### config.mk
export PLATFORM = ihp-sg13g2
export DESIGN_NAME = decoder_onehot_reg
export DESIGN_NICKNAME = d
export VERILOG_FILES = /design/src/rtl/decoder_pkg.sv /design/src/rtl/decoder_onehot_core.sv /design/src/rtl/decoder_onehot_reg.sv
export SDC_FILE = /design/constraint.sdc
export NUM_CORES = 1
export LEC_CHECK = 0
export BUFFER_PORTS_ARGS = -buffer_cell sg13g2_buf_2
export CAP_MARGIN = 20
export CORE_AREA = 20 20 83 86
export DETAILED_ROUTE_END_ITERATION = 10
export DIE_AREA = 0 0 103 106
export GPL_ROUTABILITY_DRIVEN = 0
export PLACE_DENSITY = 0.65
export SLEW_MARGIN = 30
export SYNTH_ARGS = -nofsm -noshare
export SYNTH_HDL_FRONTEND = slang
export SYNTH_SLANG_ARGS = --single-unit
### constraint.sdc
create_clock -name clk -period 0.8 [get_ports clk]
set_input_delay 0.12 -clock clk [delete_from_list [all_inputs] [get_ports clk]]
set_output_delay 0.12 -clock clk [all_outputs]
set_load 0.005 [all_outputs]
### src/rtl/decoder_pkg.sv
// rtl/decoder_pkg.sv - shared constants, width helper and one-hot type for the decoder
package decoder_pkg;

   localparam int DEF_SEL_W = 4;

   function automatic int onehot_width(input int sel_w);
      return 1 << sel_w;
   endfunction

   localparam int DEF_OUT_W = 1 << DEF_SEL_W;

   typedef logic [DEF_OUT_W-1:0] onehot_t;

endpackage

### src/rtl/decoder_onehot_core.sv
// rtl/decoder_onehot_core.sv - combinational binary to raw active-high one-hot decode
module decoder_onehot_core
   import decoder_pkg::*;
#(
   parameter int SEL_W = DEF_SEL_W
) (
   input  logic [SEL_W-1:0]       select,
   output logic [(1<<SEL_W)-1:0]  onehot
);

   // OUT_W is exactly 2**SEL_W, so every select value maps to a real line.
   always_comb begin
      onehot         = '0;
      onehot[select] = 1'b1;
   end

endmodule

### src/rtl/decoder_onehot_reg.sv
// rtl/decoder_onehot_reg.sv - registered one-hot decoder with enable gating and output polarity
module decoder_onehot_reg
   import decoder_pkg::*;
#(
   parameter int SEL_W      = DEF_SEL_W,
   parameter bit ACTIVE_LOW = 1'b0
) (
   input  logic                   clk,
   input  logic                   rst,
   input  logic                   en,
   input  logic [SEL_W-1:0]       select,
   output logic [(1<<SEL_W)-1:0]  d,
   output logic                   d_valid,
   output logic [SEL_W-1:0]       sel_q
);

   localparam int OUT_W = onehot_width(SEL_W);
   localparam logic [OUT_W-1:0] POL_MASK = {OUT_W{ACTIVE_LOW}};

   logic [OUT_W-1:0] raw;
   logic [OUT_W-1:0] d_d;
   logic [OUT_W-1:0] d_q;
   logic             d_valid_q;

   decoder_onehot_core #(
      .SEL_W (SEL_W)
   ) u_core (
      .select (select),
      .onehot (raw)
   );

   // Polarity is folded in before the register so inversion costs no latency.
   always_comb begin
      d_d = POL_MASK;
      if (en) begin
         d_d = raw ^ POL_MASK;
      end
   end

   always_ff @(posedge clk) begin
      if (rst) begin
         d_q       <= POL_MASK;
         d_valid_q <= 1'b0;
         sel_q     <= '0;
      end else begin
         d_q       <= d_d;
         d_valid_q <= en;
         if (en) begin
            sel_q <= select;
         end
      end
   end

   assign d       = d_q;
   assign d_valid = d_valid_q;

endmodule

# After elaboration in Yosys (flattened, before gate mapping)
# Index checks and enable logic that the tools add are counted.
# totals
output_inout_bits	21
register_bits	21
in_bits	7
wordCells	10
# op_classes
n_reduce_logical	2
n_bitwise	1
n_lt_le_gt_ge	2
mux	2
# ops
operator	n
4-bit by 5-bit < comparator with 1-bit output, second input constant	1
1-bit demux with 4-bit select	1
4-bit by 1-bit greater-or-equal comparator with 1-bit output, second input constant	1
2-bit OR reduction	1
1-bit logical AND	1
1-bit two-way mux	1
1-bit inverter	1

# Logic depth before layout (Yosys ltp)
# Gate-level depths: netlist of the first run.
# depth
word_depth	4
mapped_depth	3
depth_no_buf	2

# Cells and area by module
# Synthesis of the first run repeated with hierarchy kept, for this count alone.
# unflattened
cells_unflattened	74
area_unflattened_um2	1558.6
# modules_own_cells
mod	area_each_um2	seq_area_each_um2	cells_per_inst	instances
decoder_onehot_reg	1319.1	1028.8	52	1
decoder_onehot_core	239.5	0.0	22	1

# Worst setup path after synthesis of the first run
# Ideal clock, no wire load.
# synth_path
kind	input-to-reg
start	in select[2]
end	reg d_q[8], in the netlist d[8]
setup_ps	136
path_buffers	1
arrival_ps	399
setup_slack_ps	264
cell_stages	3
required_ps	664
path_cell_list	or2_1 > buf_4 > nor4_2
# synth_between
elab_chain_cells	4
# synth_rtl
item	line	rtl
start: declaration	decoder_onehot_reg.sv:11	input logic [SEL_W-1:0] select,
4-bit by 5-bit < comparator with 1-bit output (implied by the code) or 4-bit by 1-bit greater-or-equal comparator with 1-bit output (tied branches)	decoder_onehot_core.sv:14	onehot[select] = 1'b1;
1-bit logical AND (implied by the code)	decoder_onehot_core.sv:14	
1-bit two-way mux (implied by the code)	decoder_onehot_core.sv:14	
1-bit demux with 4-bit select (*)	decoder_onehot_core.sv:14	
end signal: assignment	decoder_onehot_reg.sv:42	d_q <= POL_MASK;
end signal: assignment	decoder_onehot_reg.sv:46	d_q <= d_d;
end: declaration	decoder_onehot_reg.sv:22	logic [OUT_W-1:0] d_q;
# Mark *: on every way between the ends. The rest lies on a longest branch, timed or not.
# A chain may end at the register's enable or synchronous reset.

# Worst setup path in the final report of the first run
# layout_path
start	reg sel_q[1]
end	out sel_q[1]
# layout_rtl
item	line	rtl
start: declaration	decoder_onehot_reg.sv:14	output logic [SEL_W-1:0] sel_q
start signal: assignment	decoder_onehot_reg.sv:49	sel_q <= select;
# No word-level cell between the ends.

==> results_dict.tcl, run 1 <==
set metrics [dict create \
    final_cell_mix "buf_2, dfrbpq_1, tiehi" \
    die_w_um 103 \
    vias_per_cell 4.61 \
    slew_headroom 0.935 \
    cts_made_buffers 5 \
    io_buffers 27 \
    min_path_cells 2 \
    p_int_uw 1610 \
    area_growth_pct 27.8 \
    clk_latency_ns 0.19 \
    antenna-diode-count 0 \
    htree_levels 2 \
    cap_violations 0 \
    r2r_end "sel_q[1]" \
    crit_type "flop to output port" \
    grt_max_degree 9 \
    dieArea_um2 10900 \
    layoutNonFillerInstCount 114 \
    clk_transition_reported_paths_ns 0.06 \
    nWellTaps 0 \
    powerDensity_nw_per_um2 999 \
    clock-skew-final_ns 0 \
    core_um2 3770 \
    drv_fanout 0 \
    drive_gt1_frac 0.351 \
    drtIter0Drc 47 \
    cp_max_fo 2 \
    grt_pass1_wl_mm 3.90 \
    initial_core_util 0.389 \
    first_global_vias 602 \
    worst_ep_required_time_ns 0.68 \
    clockBufferDepth 2 \
    gr-total-overflow 0 \
    die_h_um 106 \
    post-synth-top-area-fraction 0.700 \
    worstSetupEndpoint "sel_q[1]" \
    ant_nets 0 \
    max-vdd-ir-drop_v 0.00470 \
    netlist_area_um2 1470 \
    cp-end-kind "output port" \
    cts.sinks 21 \
    maxSlewViolCount 0 \
    setup_viol 0 \
    cpPeakStageDelay_ns 0.20 \
    drt-pass1-iter-count 4 \
    cp.depth 1 \
    cp_num_buf_inv 1 \
    antenna_found_initial 0 \
    whs_ns 0.0780 \
    ys_seq_elements 21 \
    fin_util 0.498 \
    root_buffer "buf_2" \
    rsz0062_at_grt "no" \
    status "finished, final reports clean" \
    cts_setup_buffers 0 \
    ctsHoldBuffers 0 \
    post_cts_resized 0 \
    critical_path.top_delay_family "flip-flops" \
    routed_wl_mm 2.45 \
    vias 526 \
    min_period_ns 0.595 \
    yosysWarnings 1 \
    syn_inst 59 \
    hold_viol 0 \
    dp_cells 106 \
    grtUsageTotal 0.0352 \
    maxClockFrequency_mhz 1680 \
    p_leak_uw 0.125 \
    r2r_slack_ns 0.33 \
    crit_slowest_cell "dfrbpq_1" \
    reg2reg_from "sel_q[1]" \
    tns_ns 0 \
    startpoint "sel_q[1]" \
    syn_area_per_cell_um2 24.9 \
    clkPwrFrac 0.183 \
    cp_cell_sequence "buf_2" \
    worstMarginPinSlew_ns 0.164 \
    io_pins 28 \
    rows 16 \
    wl_per_cell_um 21.5 \
    setup_slack_ns 0.205 \
    combPwrFrac 0.050 \
    final_common_cell "buf_2" \
    start_kind "flop" \
    cts_tree "done" \
    swShare 0.144 \
    nNetsFinal 120 \
    ys_types 13 \
    fillers 221 \
    ys_seq_area_frac 0.700 \
    holdCritPathClass "input port to flop" \
    cp.arrival_ns 0.47 \
    period_share 0.743 \
    drc 0 \
    yosys-top-cells-area "dfrbpq_1, nor3_1, nor4_2" \
    dp_slack_ns 0.0986 \
    p_sw_uw 270 \
    synth_area_leader_cell "dfrbpq_1" \
    seq_power_share 0.767 \
    r2r_cells 2 \
]
## layout make-up
cell class | count | area (um2) | share of cell area
sequential | 21 | 1030 | 0.548
multi-input combinational | 35 | 374 | 0.199
timing repair buffer | 29 | 261 | 0.139
tie | 21 | 152 | 0.0812
clock buffer | 5 | 45.4 | 0.0242
clock inverter | 3 | 16.3 | 0.00870
## cells by family (layout without fill, tap and decap cells)
| kind of cell | after synthesis | in the layout | share of synthesized area |
|---|---|---|---|
| and+or+nand+nor | 31 | 31 | 0.230 |
| DFF | 21 | 21 | 0.700 |
| AOI/OAI and AO/OA | 4 | 4 | 0.0247 |
| buffers and inverters | 2 | 37 | 0.0407 |
| other | 1 | 21 | 0.00494 |
## layer usage
layer	GRT usage	share of wire	routed length, um
Metal4	0	0.0029	7
Metal2	0.0878	0.53	1310
Metal5	0	0	0
Metal3	0.0573	0.46	1140
## cells in the mapped netlist
master,number
nor4_2,4
buf_4,1
nand2_1,4
buf_16,1
nand2_2,1
nor3_1,12
nand2b_2,2
nand2b_1,6
dfrbpq_1,21
tiehi,1
or2_1,1
nor2b_1,1
a21oi_1,4
## worst min path at each step
stage                     slack (ns)  endpoint  startpoint
after floorplan                 0.17  sel_q[0]         rst
after global placement          0.28  sel_q[3]         rst
after detailed placement        0.28  sel_q[0]         rst
after CTS                       0.07  sel_q[0]         rst
after global routing            0.06  sel_q[0]         rst
final                           0.08  sel_q[0]         rst
## state kept, by name, indices dropped and copies added (netlist names)
name     cells
sel_q        4
d_valid      1
d           16
## power by group through the flow
stage | logic (uW) | clock network, uW | registers [uW]
CTS | 93.2 | 361 | 1440
global route | 105 | 407 | 1430
detailed placement | 93.1 | 0 | 1460
finish | 93.9 | 343 | 1440
global placement | 90.3 | 0 | 1460
floorplan | 57.9 | 0 | 1460
## through the flow
| stage | instance area [um2] | total power (uW) |
|---|---|---|
| final | 1880 | 1880 |
| after global routing | 1880 | 1950 |
| after CTS | 1880 | 1890 |
| after detailed placement | 1820 | 1560 |
| after global placement | 1820 | 1550 |
| after floorplan | 1610 | 1520 |
(Power assumes the default switching activity.)
==> run 2: changes to the inputs <==
--- a/config.mk
+++ b/config.mk
@@ -5,13 +5,13 @@
 export SDC_FILE = /design/constraint.sdc
 export NUM_CORES = 1
 export LEC_CHECK = 0
+export ABC_AREA = 1
 export BUFFER_PORTS_ARGS = -buffer_cell sg13g2_buf_2
 export CAP_MARGIN = 20
 export CORE_AREA = 20 20 83 86
 export DETAILED_ROUTE_END_ITERATION = 10
 export DIE_AREA = 0 0 103 106
 export GPL_ROUTABILITY_DRIVEN = 0
-export PLACE_DENSITY = 0.65
 export SLEW_MARGIN = 30
 export SYNTH_ARGS = -nofsm -noshare
 export SYNTH_HDL_FRONTEND = slang
==> results_dict.tcl, run 2 <==
set metrics [dict create \
    status "finished, final reports clean" \
    post-synth-top-area-fraction 0.725 \
    largest_register_ffs 16 \
    ys_seq_area_frac 0.725 \
    grt_pass1_wl_mm 3.86 \
    ys_seq_elements 21 \
    powerDensity_nw_per_um2 1010 \
    setup_slack_ns 0.201 \
    start_kind "flop" \
    ys_top_cells_by_count "dfrbpq_1, nor2_1, nand2_2, nor3_1" \
    cp.arrival_ns 0.48 \
    worstMarginPinSlew_ns 0.120 \
    routed_wl_mm 2.44 \
    hold_viol 0 \
    root_buffer "buf_2" \
    rsz0062_at_grt "no" \
    drive_gt1_frac 0.347 \
    max-vdd-ir-drop_v 0.00239 \
    setup_viol 0 \
    grt_max_degree 8 \
    io_buffers 27 \
    dp_slack_ns 0.181 \
    cp_cell_sequence "buf_2" \
    syn_inst 69 \
    vias 536 \
    cap_violations 0 \
    area_growth_pct 31.8 \
    drv_fanout 0 \
    drtIter0Drc 34 \
    slew_headroom 0.952 \
    drt-pass1-iter-count 4 \
    cts_tree "done" \
    crit_type "flop to output port" \
    post_cts_resized 0 \
    cp_max_fo 2 \
    vias_per_cell 4.32 \
    synth_area_leader_cell "dfrbpq_1" \
    initial_core_util 0.376 \
    final_cell_mix "buf_2, dfrbpq_1, tiehi" \
    first_global_vias 596 \
    syn_area_per_cell_um2 20.6 \
    period_share 0.749 \
    hpwl_mm 2.01 \
    gr-total-overflow 0 \
    critical_path.top_delay_family "flip-flops" \
    ys_types 11 \
    clockBufferDepth 2 \
    maxClockFrequency_mhz 1670 \
    fin_util 0.496 \
    netlist_area_um2 1420 \
    synth_flop_cell "dfrbpq_1" \
    cp-end-kind "output port" \
    die_w_um 103 \
    drc 0 \
    min_period_ns 0.599 \
    cts_made_buffers 5 \
    crit_slowest_cell "dfrbpq_1" \
    clk_latency_ns 0.19 \
    wl_per_cell_um 19.6 \
    yosys-top-cells-area "dfrbpq_1, nor2_1, nand2_2" \
    cp_num_buf_inv 1 \
    tns_ns 0 \
    dieArea_um2 10900 \
    die_h_um 106 \
    p_leak_uw 0.124 \
    core_um2 3770 \
    worst_ep_required_time_ns 0.68 \
    synth.most_common_cell "dfrbpq_1" \
    holdCritPathClass "input port to flop" \
    antenna-diode-count 0 \
    cts.sinks 21 \
    maxSlewViolCount 0 \
    cpPeakStageDelay_ns 0.20 \
    clock-skew-final_ns 0 \
    htree_levels 2 \
    rows 16 \
    io_pins 28 \
    ctsHoldBuffers 0 \
    grtUsageTotal 0.0345 \
    clk_transition_reported_paths_ns 0.06 \
    final_common_cell "buf_2" \
    yosysWarnings 1 \
    cts_setup_buffers 0 \
    nNetsFinal 130 \
    ant_nets 0 \
    nWellTaps 0 \
    antenna_found_initial 0 \
]
==> run 2: cell types whose count changed in the layout (fill, tap and decap cells not counted), moves of 3 or more <==
cell / before / now
inv_1: 3 / 8
nor2_1: 0 / 18
a21oi_1: 4 / 1
nand2_2: 1 / 7
nor3_1: 12 / 7
nor4_2: 4 / 0
nand2b_1: 6 / 0
==> run 2: through the flow <==
| step | total power [uW] | cells | cell area, um2 | hold WS (ns) |
|---|---|---|---|---|
| global route | 1950 | 124 | 1870 | 0.0938 |
| finish | 1890 | 124 | 1870 | 0.103 |
| detailed placement | 1560 | 116 | 1810 | 0.297 |
| global placement | 1550 | 116 | 1810 | 0.293 |
| floorplan | 1510 | 89 | 1560 | 0.173 |
| CTS | 1900 | 124 | 1870 | 0.0942 |
==> run 2: report_power, final <==
part,switching [uW],total (uW),internal [uW]
sequential,5.36,1440,1430
combinational,58.8,90.9,32.2
clock,220,356,136
total,284,1890,1600
==> run 2: cell families after synthesis <==
logic type      count (synthesis)  share of synthesized area
compound gates                  1                    0.00639
buf+inv                         7                     0.0320
flops                          21                      0.725
other cells                     1                    0.00512
simple gates                   39                      0.231
==> run 2: final timing paths <==
path	startpoint	to	slack [ns]	cells after the start
max	sel_q[0]	sel_q[0]	0.20	1
min	rst	sel_q[1]	0.10	2
max reg2reg	sel_q[0]	sel_q[0]	0.33	2
min reg2reg	sel_q[1]	sel_q[1]	0.31	2
==> run 2: area by class of cell <==
class / instances / area, um2
inverter: 7 / 45.4
clock buffer: 5 / 45.4
sequential: 21 / 1030
tie: 21 / 152
timing repair buffer: 27 / 245
fill: 229 / 1900
multi-input combinational: 40 / 337
clock inverter: 3 / 16.3
==> run 2: routing by layer <==
metal / wire length [um] / part of all wire / vias to the layer above / track usage
Metal5: 0 / 0 / - / 0
Metal2: 1330 / 0.55 / 216 / 0.0878
Metal3: 1090 / 0.45 / 4 / 0.0550
Metal1: - / - / 316 / -
Metal4: 17 / 0.0070 / 0 / 0
